===== src/rtl/stream_rx_ctrl_if.sv =====
// Stream bundle between the DMA source, the receive controller and the core array.
// The slave modport is the controller's view; master is the surrounding environment.
interface stream_rx_ctrl_if #(
  parameter int DW = 32,
  parameter int IW = 4
);
  logic          src_valid;
  logic [DW-1:0] src_data;
  logic          src_last;
  logic          src_ready;
  logic          core_ready;
  logic          recv_v;
  logic [DW-1:0] recv_d;
  logic [IW-1:0] recv_i;
  logic          recv_last;

  modport slave (
    input  src_valid, src_data, src_last, core_ready,
    output src_ready, recv_v, recv_d, recv_i, recv_last
  );

  modport master (
    output src_valid, src_data, src_last, core_ready,
    input  src_ready, recv_v, recv_d, recv_i, recv_last
  );
endinterface


===== src/rtl/stream_rx_ctrl.sv =====
// Receive-side AXI-Stream controller: skid-buffered DMA beats to the core array with round-robin index.
// Optional length check (recv_err port and beat counter) enabled by defining STREAM_RX_LEN_CHECK_EN.
module stream_rx_ctrl #(
  parameter int CORENUM = 16,
  parameter int DW      = 32,
  parameter int IW      = $clog2(CORENUM)
) (
  input  logic                   clk,
  input  logic                   rst,
  input  logic                   start,
  stream_rx_ctrl_if.slave        bus,
  output logic                   recv_done
`ifdef STREAM_RX_LEN_CHECK_EN
  ,
  output logic                   recv_err
`endif
);

  typedef enum logic [1:0] {
    S_IDLE,
    S_ACTIVE,
    S_DRAIN,
    S_DONE
  } state_t;

  state_t        r_state;
  state_t        w_state_nxt;

  logic          r_src_ready;
  logic          r_out_v;
  logic [DW-1:0] r_out_d;
  logic [IW-1:0] r_out_i;
  logic          r_out_last;
  logic          r_skid_v;
  logic [DW-1:0] r_skid_d;
  logic          r_skid_last;
  logic [IW-1:0] r_idx;

  logic          w_in_xfer;
  logic          w_out_xfer;
  logic          w_out_free;
  logic          w_start_ok;
  logic          w_out_load;
  logic [DW-1:0] w_load_d;
  logic          w_load_last;
  logic          w_skid_load;
  logic          w_skid_v_nxt;
  logic [IW-1:0] w_idx_nxt;

  assign w_in_xfer  = bus.src_valid & r_src_ready;
  assign w_out_xfer = r_out_v & bus.core_ready;
  assign w_out_free = ~r_out_v | w_out_xfer;
  assign w_start_ok = (r_state == S_IDLE) & start;
  assign w_idx_nxt  = (r_idx == IW'(CORENUM - 1)) ? '0 : r_idx + IW'(1);

  // NOTE: every signal written here gets a default first, so no path leaves it unassigned (no latch).
  always_comb begin
    w_state_nxt = r_state;
    unique case (r_state)
      S_IDLE:   if (start) w_state_nxt = S_ACTIVE;
      S_ACTIVE: if (w_in_xfer & bus.src_last) w_state_nxt = S_DRAIN;
      S_DRAIN:  if (w_out_xfer & r_out_last) w_state_nxt = S_DONE;
      S_DONE:   w_state_nxt = S_IDLE;
      default:  w_state_nxt = S_IDLE;
    endcase
  end

  // The skid entry always drains into the output register before a fresh beat can.
  always_comb begin
    w_out_load   = 1'b0;
    w_load_d     = r_skid_d;
    w_load_last  = r_skid_last;
    w_skid_v_nxt = r_skid_v;
    if (w_out_free) begin
      if (r_skid_v) begin
        w_out_load   = 1'b1;
        w_skid_v_nxt = w_in_xfer;
      end else if (w_in_xfer) begin
        w_out_load  = 1'b1;
        w_load_d    = bus.src_data;
        w_load_last = bus.src_last;
      end
    end else if (w_in_xfer) begin
      w_skid_v_nxt = 1'b1;
    end
  end

  assign w_skid_load = w_in_xfer & (r_skid_v | ~w_out_free);

  // NOTE: state registers use non-blocking assignments so every flop samples pre-edge values.
  always_ff @(posedge clk or negedge rst) begin
    if (!rst) begin
      r_state     <= S_IDLE;
      r_src_ready <= 1'b0;
      r_out_v     <= 1'b0;
      r_out_d     <= '0;
      r_out_i     <= '0;
      r_out_last  <= 1'b0;
      r_skid_v    <= 1'b0;
      r_skid_d    <= '0;
      r_skid_last <= 1'b0;
      r_idx       <= '0;
    end else begin
      r_state     <= w_state_nxt;
      r_src_ready <= (w_state_nxt == S_ACTIVE) & ~w_skid_v_nxt;
      r_skid_v    <= w_skid_v_nxt;
      r_out_v     <= w_out_load | (r_out_v & ~w_out_xfer);
      if (w_skid_load) begin
        r_skid_d    <= bus.src_data;
        r_skid_last <= bus.src_last;
      end
      if (w_out_load) begin
        r_out_d    <= w_load_d;
        r_out_last <= w_load_last;
        r_out_i    <= r_idx;
        r_idx      <= w_idx_nxt;
      end
      if (w_start_ok) r_idx <= '0;
    end
  end

  assign bus.src_ready = r_src_ready;
  assign bus.recv_v    = r_out_v;
  assign bus.recv_d    = r_out_d;
  assign bus.recv_i    = r_out_i;
  assign bus.recv_last = r_out_last;
  assign recv_done     = (r_state == S_DONE);

`ifdef STREAM_RX_LEN_CHECK_EN
  logic [15:0] r_beat_cnt;
  logic        r_err;

  // The count is final once in DRAIN, so the flag is valid alongside recv_done.
  always_ff @(posedge clk or negedge rst) begin
    if (!rst) begin
      r_beat_cnt <= '0;
      r_err      <= 1'b0;
    end else if (w_start_ok) begin
      r_beat_cnt <= '0;
      r_err      <= 1'b0;
    end else begin
      if (w_in_xfer && (r_beat_cnt != 16'hFFFF)) r_beat_cnt <= r_beat_cnt + 16'd1;
      if ((r_state == S_DRAIN) && (w_state_nxt == S_DONE) &&
          ((r_beat_cnt == 16'd0) || ((r_beat_cnt % 16'(CORENUM)) != 16'd0)))
        r_err <= 1'b1;
    end
  end

  assign recv_err = r_err;
`endif

endmodule


===== src/flat_wrapper.sv =====
// flat-port wrapper written by rule: the top's interface ports become plain ports
module stream_rx_ctrl_flat 
#(
  parameter int CORENUM = 16,
  parameter int DW      = 32,
  parameter int IW      = $clog2(CORENUM)
)
  (clk, rst, start, recv_done, bus_src_valid, bus_src_data, bus_src_last, bus_core_ready, bus_src_ready, bus_recv_v, bus_recv_d, bus_recv_i, bus_recv_last);
  stream_rx_ctrl_if #(.DW(DW), .IW(IW)) bus_i ();
  input  logic clk;
  input  logic rst;
  input  logic start;
  output logic recv_done;
  input wire logic [$bits(bus_i.src_valid)-1:0] bus_src_valid;
  input wire logic [$bits(bus_i.src_data)-1:0] bus_src_data;
  input wire logic [$bits(bus_i.src_last)-1:0] bus_src_last;
  input wire logic [$bits(bus_i.core_ready)-1:0] bus_core_ready;
  output wire logic [$bits(bus_i.src_ready)-1:0] bus_src_ready;
  output wire logic [$bits(bus_i.recv_v)-1:0] bus_recv_v;
  output wire logic [$bits(bus_i.recv_d)-1:0] bus_recv_d;
  output wire logic [$bits(bus_i.recv_i)-1:0] bus_recv_i;
  output wire logic [$bits(bus_i.recv_last)-1:0] bus_recv_last;
  assign bus_i.src_valid = bus_src_valid;
  assign bus_i.src_data = bus_src_data;
  assign bus_i.src_last = bus_src_last;
  assign bus_i.core_ready = bus_core_ready;
  assign bus_src_ready = bus_i.src_ready;
  assign bus_recv_v = bus_i.recv_v;
  assign bus_recv_d = bus_i.recv_d;
  assign bus_recv_i = bus_i.recv_i;
  assign bus_recv_last = bus_i.recv_last;
  stream_rx_ctrl #(.CORENUM(CORENUM), .DW(DW), .IW(IW)) u_core (.clk(clk), .rst(rst), .start(start), .bus(bus_i), .recv_done(recv_done));
endmodule

===== config.mk =====
export PLATFORM = asap7
export DESIGN_NAME = stream_rx_ctrl_flat
export DESIGN_NICKNAME = d
export VERILOG_FILES = /design/src/rtl/stream_rx_ctrl_if.sv /design/src/rtl/stream_rx_ctrl.sv /design/src/flat_wrapper.sv
export SDC_FILE = /design/constraint.sdc
export NUM_CORES = 1
export LEC_CHECK = 0
export BUFFER_PORTS_ARGS = -buffer_cell BUFx3_ASAP7_75t_R
export CAP_MARGIN = 20
export CORE_ASPECT_RATIO = 1.2
export CORE_UTILIZATION = 55
export CORNER = WC
export CTS_BUF_LIST = BUFx8_ASAP7_75t_R
export DETAILED_ROUTE_END_ITERATION = 10
export PLACE_DENSITY = 0.76
export SYNTH_ARGS = -nofsm -noshare
export SYNTH_HDL_FRONTEND = slang
export SYNTH_SLANG_ARGS = --single-unit

===== constraint.sdc =====
# times in ps, capacitances in fF
create_clock -name clk -period 633 [get_ports clk]
set_input_delay 126.6 -clock clk [delete_from_list [all_inputs] [get_ports clk]]
set_output_delay 126.6 -clock clk [all_outputs]
set_load 5 [all_outputs]

==> results of run 1 <==
registers in the layout, indices dropped and copies added, names as in the netlist:
register / cells
u_core.r_skid_v: 1
u_core.r_idx: 4
u_core.bus.recv_last: 1
u_core.bus.src_ready: 1
u_core.r_skid_d: 32
u_core.bus.recv_i: 4
u_core.r_state: 2
u_core.bus.recv_v: 1
u_core.r_skid_last: 1
u_core.bus.recv_d: 32
critical path: stages, from the launching register on:
cell and delay [ps]:
DFFASRHQNx1 107, OA21x2 49, AND3x1 41, BUFx2 112
AOI211x1 75, AOI22x1 30
area by class of cell:
cell class              count  area, um^2
clock buffers              11        1.92
tie cells                  79        3.46
repair buffers             86        7.67
multi-input cells         209        24.0
inverters                  50        2.20
fillers                   556        32.3
well taps                  82        2.39
clock inverters             3       0.146
flip-flops and latches     79        29.9
worst paths after layout:
| path | startpoint | end |
|---|---|---|
| setup / recovery | u_core.bus.recv_v$_DFF_PN0_ | u_core.bus.recv_d[30]$_DFFE_PN0P_ |
| hold / removal | u_core.bus.recv_d[0]$_DFFE_PN0P_ | u_core.bus.recv_d[0]$_DFFE_PN0P_ |
| setup reg to reg | u_core.bus.recv_v$_DFF_PN0_ | u_core.bus.recv_d[30]$_DFFE_PN0P_ |
| hold reg to reg | u_core.bus.recv_d[0]$_DFFE_PN0P_ | u_core.bus.recv_d[0]$_DFFE_PN0P_ |
| max in group asynchronous | rst | u_core.r_skid_last$_DFFE_PN0P_ |
| min in group asynchronous | rst | u_core.bus.recv_i[0]$_DFFE_PN0P_ |
power breakdown:
part | internal, W | switching, W
registers | 0.000202 | 0.0000388
logic | 0.000154 | 0.000182
clock network | 0.0000467 | 0.0000381
total | 0.000402 | 0.000259
cell families after synthesis:
group / synth area share, %
adder cells (fa/ha/maj): 0.224
AND/OR/NAND/NOR: 14.6
other: 0.0746
flip-flops: 51.1
AO/OA/AOI/OAI: 26.1
buffers and inverters: 7.91
cells in the mapped netlist (2+ instances only):
master | number | share of area, %
INVx1 | 49 | 3.7
AND3x1 | 4 | 0.60
BUFx3 | 8 | 1.2
OR5x1 | 2 | 0.40
DFFASRHQNx1 | 79 | 51
BUFx4f | 3 | 0.60
AOI211x1 | 31 | 9.3
OA21x2 | 39 | 6.8
BUFx2 | 13 | 1.6
OAI21x1 | 3 | 0.60
OR3x1 | 6 | 0.90
AOI22x1 | 31 | 7.7
NAND2x1 | 34 | 5.1
BUFx6f | 3 | 0.75
NOR2x1 | 4 | 0.60
OR2x2 | 32 | 4.8
AND5x1 | 2 | 0.40
AO21x1 | 7 | 1.0
AND2x2 | 6 | 0.90
cell usage in the layout (no fill, tap or decap):
cell | netlist | layout
AND2x2 | 6 | 6
AND3x1 | 4 | 4
AND5x1 | 2 | 2
AO21x1 | 7 | 7
AO221x1 | 1 | 1
AO32x1 | 1 | 1
AOI211x1 | 31 | 31
AOI22x1 | 31 | 31
BUFx2 | 13 | 4
BUFx3 | 8 | 77
BUFx5 | 0 | 3
BUFx6f | 3 | 2
BUFx8 | 0 | 11
DFFASRHQNx1 | 79 | 79
INVx1 | 49 | 51
INVx2 | 1 | 2
MAJx2 | 1 | 1
NAND2x1 | 34 | 34
NAND2x2 | 1 | 1
NAND3x1 | 1 | 1
NOR2x1 | 4 | 4
NOR3x1 | 1 | 1
OA21x2 | 39 | 39
OAI21x1 | 3 | 3
OAI22x1 | 1 | 1
OR2x2 | 32 | 32
OR3x1 | 6 | 6
OR4x1 | 1 | 1
OR5x1 | 2 | 2
TIEHIx1 | 1 | 79
per-stage QoR:
step           setup slack, ps  util (%)
2_1_floorplan              256         -
3_3_place_gp               149      67.0
3_5_place_dp               141      67.0
4_1_cts                    178      69.0
5_1_grt                    156      69.0
6_report                   177      69.0
metal layers:
layer | routed length (um) | global-route usage [%] | vias to the layer above
M3 | 546 | 18.3 | 213
M2 | 389 | 19.1 | 2165
M7 | 0 | 0 | -
M6 | 0 | 0 | 0
M1 | - | - | 1446
M5 | 51 | 3.63 | 0
M4 | 85 | 2.87 | 62
==> out/qor.yml, run 1 <==
yosys:
  synth_cells: 366
  synth_seq_cells: 79
  synth_flop_cell: "DFFASRHQNx1"
  ys_types: 29
  ys_seq_area_share_pct: 51.1
  netlist_area_um2: 58.6
  async_reset_ff_share_pct: 100
  syn_area_per_cell_um2: 0.160
  yosysWarnings: 1
clock_network:
  cts-root-buf: "BUFx8"
  path_clk_slew_ps: 24
  htreeDepth: 3
  post_cts.repair.setup_buffers: 0
  cts_resized: 0
  clk_latency_ps: 76
  cts_sinks: 79
  cts_tree: "done"
  cts-buffers-inserted: 9
  ctsHoldBuffers: 0
  clock_path_buffers: 2
sta:
  fin_skew_ps: 4.91
  setup_tns_ps: 0
  slew_headroom_pct: 24.2
  finalSetupViolations: 0
  worst_slew_pin_slew_ps: 243
  finalHoldViolCount: 0
  drv_slew: 0
  rsz0062_at_grt: "false"
  period_share_pct: 72.0
  max_freq_mhz: 2190
  worst_hold_slack_ps: 82.9
  layout_min_cycle_time_ps: 456
finish:
  finalNetCount: 552
  antenna_cells: 0
  final_cells: 599
  layout-drive-gt1-share_pct: 34.4
  postLayoutCellArea_um2: 71.7
  syn_to_final_growth_pct: 22.4
route:
  routed-via-count: 3886
  finalWirelength_mm: 1.07
  drt_first_pass_iters: 4
  route.detailed.drc: 0
  drt_iter0_drc: 150
  ant_nets: 0
  wl_per_cell_um: 1.79
  post_drt_via_cell_ratio: 6.49
global_routing:
  grt_pass1_wl_mm: 1.78
  grt.overflow.total: 0
  grt_max_degree: 51
  grt_pass1_vias: 3762
  grt_use_total_pct: 8.91
worst_setup_path:
  rrSetupSlack_ps: 177
  cp_max_fo: 34
  worst_ep_arrival_time_ps: 498
  critPathRequiredTime_ps: 675
  endpoint_kind: "register"
  cp-start-kind: "register"
  reg2reg_depth: 5
  crit_type: "register to register"
floorplanning:
  dieWidth_um: 11.4
  row_count: 41
  ios: 78
  die_area_um2: 152
  initial_core_util_pct: 56.4
  core-area_um2: 104
  die_y_um: 13.3
place:
  dp_hpwl_um: 737
  place.gp.congestion: 0.519
  port_buffers: 77
  place_area_um2: 69.6
  dpl.cell_count: 585
power_and_ir_drop:
  total_power_w: 0.000662
  ir_drop_mv: 3.47
  powerDensity_nw_per_um2: 9230
  leakagePower_nw: 616
worst_hold_path:
  hold_path_depth: 1
  min_path_type: "register to register"
outcome:
  status: "finished clean"
run:
  max_cap_violations: 0
Power figures use the tool's default switching activity.
==> inputs of run 2 (changes only) <==
==> constraint.sdc (replaced) <==
# times in ps, capacitances in fF
create_clock -name clk -period 426 [get_ports clk]
set_input_delay 85.2 -clock clk [delete_from_list [all_inputs] [get_ports clk]]
set_output_delay 85.2 -clock clk [all_outputs]
set_load 5 [all_outputs]
==> run 2 against run 1 <==
Effect of this change: cell area up 1.2%; cell count is 1.3% higher; routed wire length increased by 0.75%; sequential power increased by 48%; clock skew fell by 0.32 ps; hold slack got worse by 47 ps; sequential share of layout area shrank 0.50 points; critical path depth is the same; clock power increased by 53%; maximum frequency up 22%; largest power group unchanged.
==> out/qor.yml, run 2 (synthesized netlist as in run 1, its figures left out) <==
outcome:
  status: "finished clean"
clock_network:
  cts_sinks: 79  # unchanged
  cts_tree: "done"
  clock_path_buffers: 2  # unchanged
  htreeDepth: 3  # unchanged
  clk_latency_ps: 77  # about the same
  path_clk_slew_ps: 23  # about the same
  cts-buffers-inserted: 9  # unchanged
  cts_resized: 0  # unchanged
  cts-root-buf: "BUFx8"
  post_cts.repair.setup_buffers: 0  # unchanged
  ctsHoldBuffers: 0  # unchanged
place:
  place_area_um2: 70.4  # +1.0%
  place.gp.congestion: 0.534  # +2.8%
  dp_hpwl_um: 737  # about the same
  port_buffers: 77  # unchanged
worst_setup_path:
  cp-start-kind: "register"
  cp_max_fo: 24  # -29%
  endpoint_kind: "register"
  slowest_delay_ps: 107  # -5 ps
  worst_ep_arrival_time_ps: 418  # -80 ps
  path_cells: "INVx2, AND3x1, BUFx3, AOI211x1, AOI22x1"
  slowest_stage: "DFFASRHQNx1"
  crit_type: "register to register"
  critPathRequiredTime_ps: 468  # -206 ps
finish:
  postLayoutCellArea_um2: 72.6  # +1.2%
  finalNetCount: 558  # +1.1%
  antenna_cells: 0  # unchanged
  layout_common_cells: "80 x BUFx3, 79 x DFFASRHQNx1, 79 x TIEHIx1"
  post-route-util_pct: 69.8  # +0.84 points
  layout-drive-gt1-share_pct: 35.4  # +1.0 points
  fill_cells: 544  # -2.2%
  layout_commonest_cell: "BUFx3"
  syn_to_final_growth_pct: 23.9
sta:
  period_share_pct: 88.1  # +16 points
  finalSetupViolations: 0  # unchanged
  fin_skew_ps: 4.59  # -0.323 ps
  worst_slew_pin_slew_ps: 184  # -58.4 ps
  setup_tns_ps: 0  # unchanged
  rsz0062_at_grt: "false"
  drv_slew: 0  # unchanged
  slew_headroom_pct: 42.4  # +18 points
  max_freq_mhz: 2670  # +22%
  finalHoldViolCount: 0  # unchanged
  layout_min_cycle_time_ps: 375  # -80.8 ps
floorplanning:
  core-area_um2: 104  # unchanged
  initial_core_util_pct: 56.4  # unchanged
  die_area_um2: 152  # unchanged
  row_count: 41  # unchanged
  ios: 78  # unchanged
  dieWidth_um: 11.4  # unchanged
  die_y_um: 13.3  # unchanged
route:
  drt_iter0_drc: 78  # -48%
  wl_per_cell_um: 1.78  # -0.58%
  routed-via-count: 3932  # +1.2%
  wl_m3_um: 536  # -1.8%
  drt_first_pass_iters: 4  # unchanged
  wl_m4_um: 86  # +1.2%
  route.detailed.drc: 0  # unchanged
  dr.max_layer_used: "M5"
  ant_nets: 0  # unchanged
  finalWirelength_mm: 1.08  # +0.75%
  wl_m2_um: 404  # +3.9%
  post_drt_via_cell_ratio: 6.48  # -0.15%
global_routing:
  grt_max_degree: 41  # -20%
  grt.overflow.total: 0  # unchanged
  grt_pass1_vias: 3867  # +2.8%
  grt_use_total_pct: 9.02  # +0.11 points
  grt_pass1_wl_mm: 1.82  # +2.1%
power_and_ir_drop:
  powerDensity_nw_per_um2: 13700  # +48%
  leakagePower_nw: 634  # +2.9%
  ir_drop_mv: 5.56  # +60%
worst_hold_path:
  min_path_type: "input port to asynchronous set/reset pin"
run:
  max_cap_violations: 0  # unchanged
[run 2: routing by layer]
metal,vias to the layer above,global-route usage (%)
M1,1460,-
M2,2190,20.4
M3,225,17.6
M4,57,2.87
M5,0,3.66
M6,0,0
M7,-,0
[run 2: layout make-up]
class	count	area, um^2	share of cell area (%)
Timing Repair Buffer	92	8.40	11.6
Clock inverter	5	0.292	0.402
Tie cell	79	3.46	4.76
Sequential cell	79	29.9	41.3
Tap cell	82	2.39	3.29
Clock buffer	11	1.92	2.65
Multi-Input combinational cell	209	24.0	33.0
Inverter	50	2.20	3.03
[run 2: path summary, 6_finish.rpt]
path	endpoint	slack (ps)	start	cells after the start
max in group asynchronous	u_core.bus.recv_d[18]$_DFFE_PN0P_	249	rst	2
setup reg to reg	u_core.bus.recv_d[13]$_DFFE_PN0P_	51	u_core.bus.src_ready$_DFF_PN0_	5
hold / removal	u_core.r_idx[1]$_DFFE_PN0P_	36	rst	1
hold reg to reg	u_core.bus.recv_d[21]$_DFFE_PN0P_	83	u_core.bus.recv_d[21]$_DFFE_PN0P_	1
setup / recovery	u_core.bus.recv_d[13]$_DFFE_PN0P_	51	u_core.bus.src_ready$_DFF_PN0_	5
min in group clk	u_core.r_skid_d[20]$_DFFE_PN0P_	42	bus_src_data[20]	2
[run 2: worst max-delay path: cells and delay by family (launching register included)]
kind                   cells  cell delay (ps)
AOI/OAI and AO/OA          2               81
DFF                        1              107
buffers and inverters      2               99
and+or+nand+nor            1               49
[run 2: where the power goes]
part / total (W) / internal, W / switching, W
combinational: 0.000510 / 0.000234 / 0.000276
clock: 0.000130 / 0.0000708 / 0.0000588
sequential: 0.000356 / 0.000300 / 0.0000553
[run 2: per-stage QoR]
| step | total power (W) | worst slack (ps) | instances | hold WS [ps] |
|---|---|---|---|---|
| after CTS | 0.000999 | 50.5 | 607 | 39.6 |
| after global routing | 0.00103 | 35.7 | 607 | 37.2 |
| final | 0.000995 | 50.8 | 607 | 35.6 |
| after detailed placement | 0.000870 | 39.1 | 591 | 83.4 |
| after global placement | 0.000862 | 44.9 | 591 | 83.0 |
| after floorplan | 0.000766 | 55.2 | 444 | 57.0 |
==> inputs of run 3 (changes only) <==
--- a/config.mk
+++ b/config.mk
@@ -13,6 +13,7 @@
 export CTS_BUF_LIST = BUFx8_ASAP7_75t_R
 export DETAILED_ROUTE_END_ITERATION = 10
 export PLACE_DENSITY = 0.76
+export SKIP_LAST_GASP = 1
 export SYNTH_ARGS = -nofsm -noshare
 export SYNTH_HDL_FRONTEND = slang
 export SYNTH_SLANG_ARGS = --single-unit
==> constraint.sdc (replaced) <==
# times in ps, capacitances in fF
create_clock -name clk -period 426 [get_ports clk]
set_input_delay 21.3 -clock clk [delete_from_list [all_inputs] [get_ports clk]]
set_output_delay 21.3 -clock clk [all_outputs]
set_load 5 [all_outputs]
==> run 3 against run 2 <==
Effect of this change: highest routed layer unchanged; die area unchanged; largest cell class unchanged; critical endpoint is now u_core.r_skid_d[28]$_DFFE_PN0P_; maximum frequency increased by 0.98%; the run now ends with negative hold slack unresolved; global-route usage increased by 0.25 points; power increased by 1.0%; register-to-register slack improved by 4 ps; sequential share of layout area decreased by 1.4 points; combinational power increased by 0.8%; routed wire length increased by 5.3%; sequential cell count unchanged.
==> out/qor.yml, run 3 (synthesized netlist as in run 1, its figures left out) <==
outcome:
  violations: "negative hold slack"
  status: "complete, but fails checks"
sta:
  period_share_pct: 87.2  # -0.86 points
  fin_skew_ps: 4.14  # -0.454 ps
  drv_slew: 0  # unchanged
  worst_hold_slack_ps: -1.59  # -37.2 ps
  worst_slew_pin_slew_ps: 216  # +31.9 ps
  rsz0062_at_grt: "false"
  finalHoldViolCount: 5  # +5
  max_freq_mhz: 2690  # +0.98%
  slew_headroom_pct: 32.5  # -10 points
  setup_tns_ps: 0  # unchanged
  fin_ws_ps: 54.5  # +3.65 ps
  layout_min_cycle_time_ps: 372  # -3.65 ps
  finalSetupViolations: 0  # unchanged
clock_network:
  cts-root-buf: "BUFx8"
  clock_path_buffers: 2  # unchanged
  path_clk_slew_ps: 25  # +2 ps
  clk_latency_ps: 75  # about the same
  cts_tree: "done"
  htreeDepth: 3  # unchanged
  cts-buffers-inserted: 9  # unchanged
  cts_sinks: 79  # unchanged
place:
  dp_hpwl_um: 779  # +5.7%
  dpl.cell_count: 592  # +0.17%
  port_buffers: 77  # unchanged
  place.gp.congestion: 0.533  # -0.17%
  post-place-ws_ps: 61.4  # +22.3 ps
global_routing:
  grt_pass1_wl_mm: 1.87  # +2.4%
  grt_pass1_vias: 3942  # +1.9%
  m4_usage_pct: 2.74  # -0.13 points
  busiest_layer: "M2"
  grt_util_m3_pct: 18.9  # +1.2 points
  grt_max_degree: 47  # +15%
  grt.overflow.total: 0  # unchanged
  grt_use_total_pct: 9.27  # +0.25 points
  grtUsagem2_pct: 20.8  # +0.42 points
finish:
  layout_common_cells: "82 x BUFx3, 79 x DFFASRHQNx1, 79 x TIEHIx1"
  finalNetCount: 594  # +6.5%
  final_cells: 643  # +5.9%
  antenna_cells: 0  # unchanged
  syn_to_final_growth_pct: 28.3
  layout-drive-gt1-share_pct: 39.9  # +4.5 points
  layout_commonest_cell: "BUFx3"
worst_setup_path:
  cp_num_buf_inv: 1  # -1
  path_cells: "OA21x2, OR3x1, BUFx6f, NAND2x1, OA21x2"
  endpoint_kind: "register"
  r2r-end: "u_core.r_skid_d[28]$_DFFE_PN0P_"
  r2r_start: "u_core.r_skid_v$_DFF_PN0_"
  cp_common_cell: "OA21x2"
  path_delay_family: "flip-flops"
  slowest_stage: "DFFASRHQNx1"
  cp_max_fo: 28  # +17%
  critPathRequiredTime_ps: 472  # +4 ps
  crit_type: "register to register"
  slowest_delay_ps: 101  # -6 ps
  worstSetupStartpoint: "u_core.r_skid_v$_DFF_PN0_"
  worst_ep_arrival_time_ps: 418  # about the same
  reg2reg_depth: 5  # unchanged
  cp-start-kind: "register"
  rrSetupSlack_ps: 54  # +4 ps
route:
  finalWirelength_mm: 1.14  # +5.3%
  drt_first_pass_iters: 4  # unchanged
  route.detailed.drc: 0  # unchanged
  post_drt_via_cell_ratio: 6.39  # -1.4%
  wl_per_cell_um: 1.77  # -0.61%
  ant_nets: 0  # unchanged
  drt_iter0_drc: 114  # +46%
  routed-via-count: 4107  # +4.5%
floorplanning:
  ios: 78  # unchanged
  die_area_um2: 152  # unchanged
  dieWidth_um: 11.4  # unchanged
  die_y_um: 13.3  # unchanged
  initial_core_util_pct: 56.4  # unchanged
  row_count: 41  # unchanged
  core-area_um2: 104  # unchanged
power_and_ir_drop:
  leakagePower_nw: 669  # +5.5%
  ir_drop_mv: 5.54  # -0.28%
  powerDensity_nw_per_um2: 13400  # -2.5%
  total_power_w: 0.00101  # +1.0%
worst_hold_path:
  min_path_type: "input port to asynchronous set/reset pin"
run:
  max_cap_violations: 0  # unchanged
## run 3: cell types whose count changed in the layout (fill, tap and decap cells not counted), sizes merged
| cell | previous run | this run |
|---|---|---|
| BUF | 103 | 139 |
## run 3: routing by layer
metal | up-vias | wire length (um)
M7 | - | 0
M6 | 0 | 0
M5 | 0 | 43
M4 | 52 | 104
M3 | 264 | 581
M2 | 2259 | 406
M1 | 1532 | -
## run 3: worst register-to-register path: cells and delay by family (launching register included)
family                 cells  stage delay (ps)
AO/OA/AOI/OAI              2               76
buffers and inverters      1               60
flip-flops                 1              101
AND/OR/NAND/NOR            2              105
## run 3: report_power, final
group,internal (W),total [W],switching (W)
combinational,0.000236,0.000514,0.000278
sequential,0.000300,0.000357,0.0000566
clock,0.0000723,0.000134,0.0000617
total,0.000608,0.00101,0.000396
## run 3: how the worst max path moves through the flow
stage	slack [ps]	depth (start not counted)	to
finish	54	5	u_core.r_skid_d[28]$_DFFE_PN0P_
global route	44	5	u_core.bus.recv_d[1]$_DFFE_PN0P_
CTS	57	5	u_core.r_skid_d[27]$_DFFE_PN0P_
detailed placement	61	5	u_core.bus.recv_d[7]$_DFFE_PN0P_
global placement	67	5	u_core.r_skid_d[21]$_DFFE_PN0P_
floorplan	55	6	u_core.r_skid_d[15]$_DFFE_PN0P_
## run 3: layout make-up
class / instances / area [um^2]
Clock buffer: 11 / 1.92
Clock inverter: 5 / 0.379
Fill cell: 578 / 28.8
Inverter: 50 / 2.20
Multi-Input combinational cell: 209 / 24.0
Sequential cell: 79 / 29.9
Tap cell: 82 / 2.39
Tie cell: 79 / 3.46
Timing Repair Buffer: 128 / 10.9
## run 3: repair_timing
item | in CTS | in global routing
endpoints found under the hold margin | 112 | 0
hold buffers | 35 | 0
setup buffers | 0 | 0
resized for setup | 0 | 0
## run 3: stage by stage
| step | instance area, um^2 | util, % |
|---|---|---|
| floorplan | 62.0 | - |
| global placement | 70.3 | 67.6 |
| detailed placement | 70.3 | 67.6 |
| CTS | 75.2 | 72.3 |
| global route | 75.2 | 72.3 |
| finish | 75.2 | 72.3 |
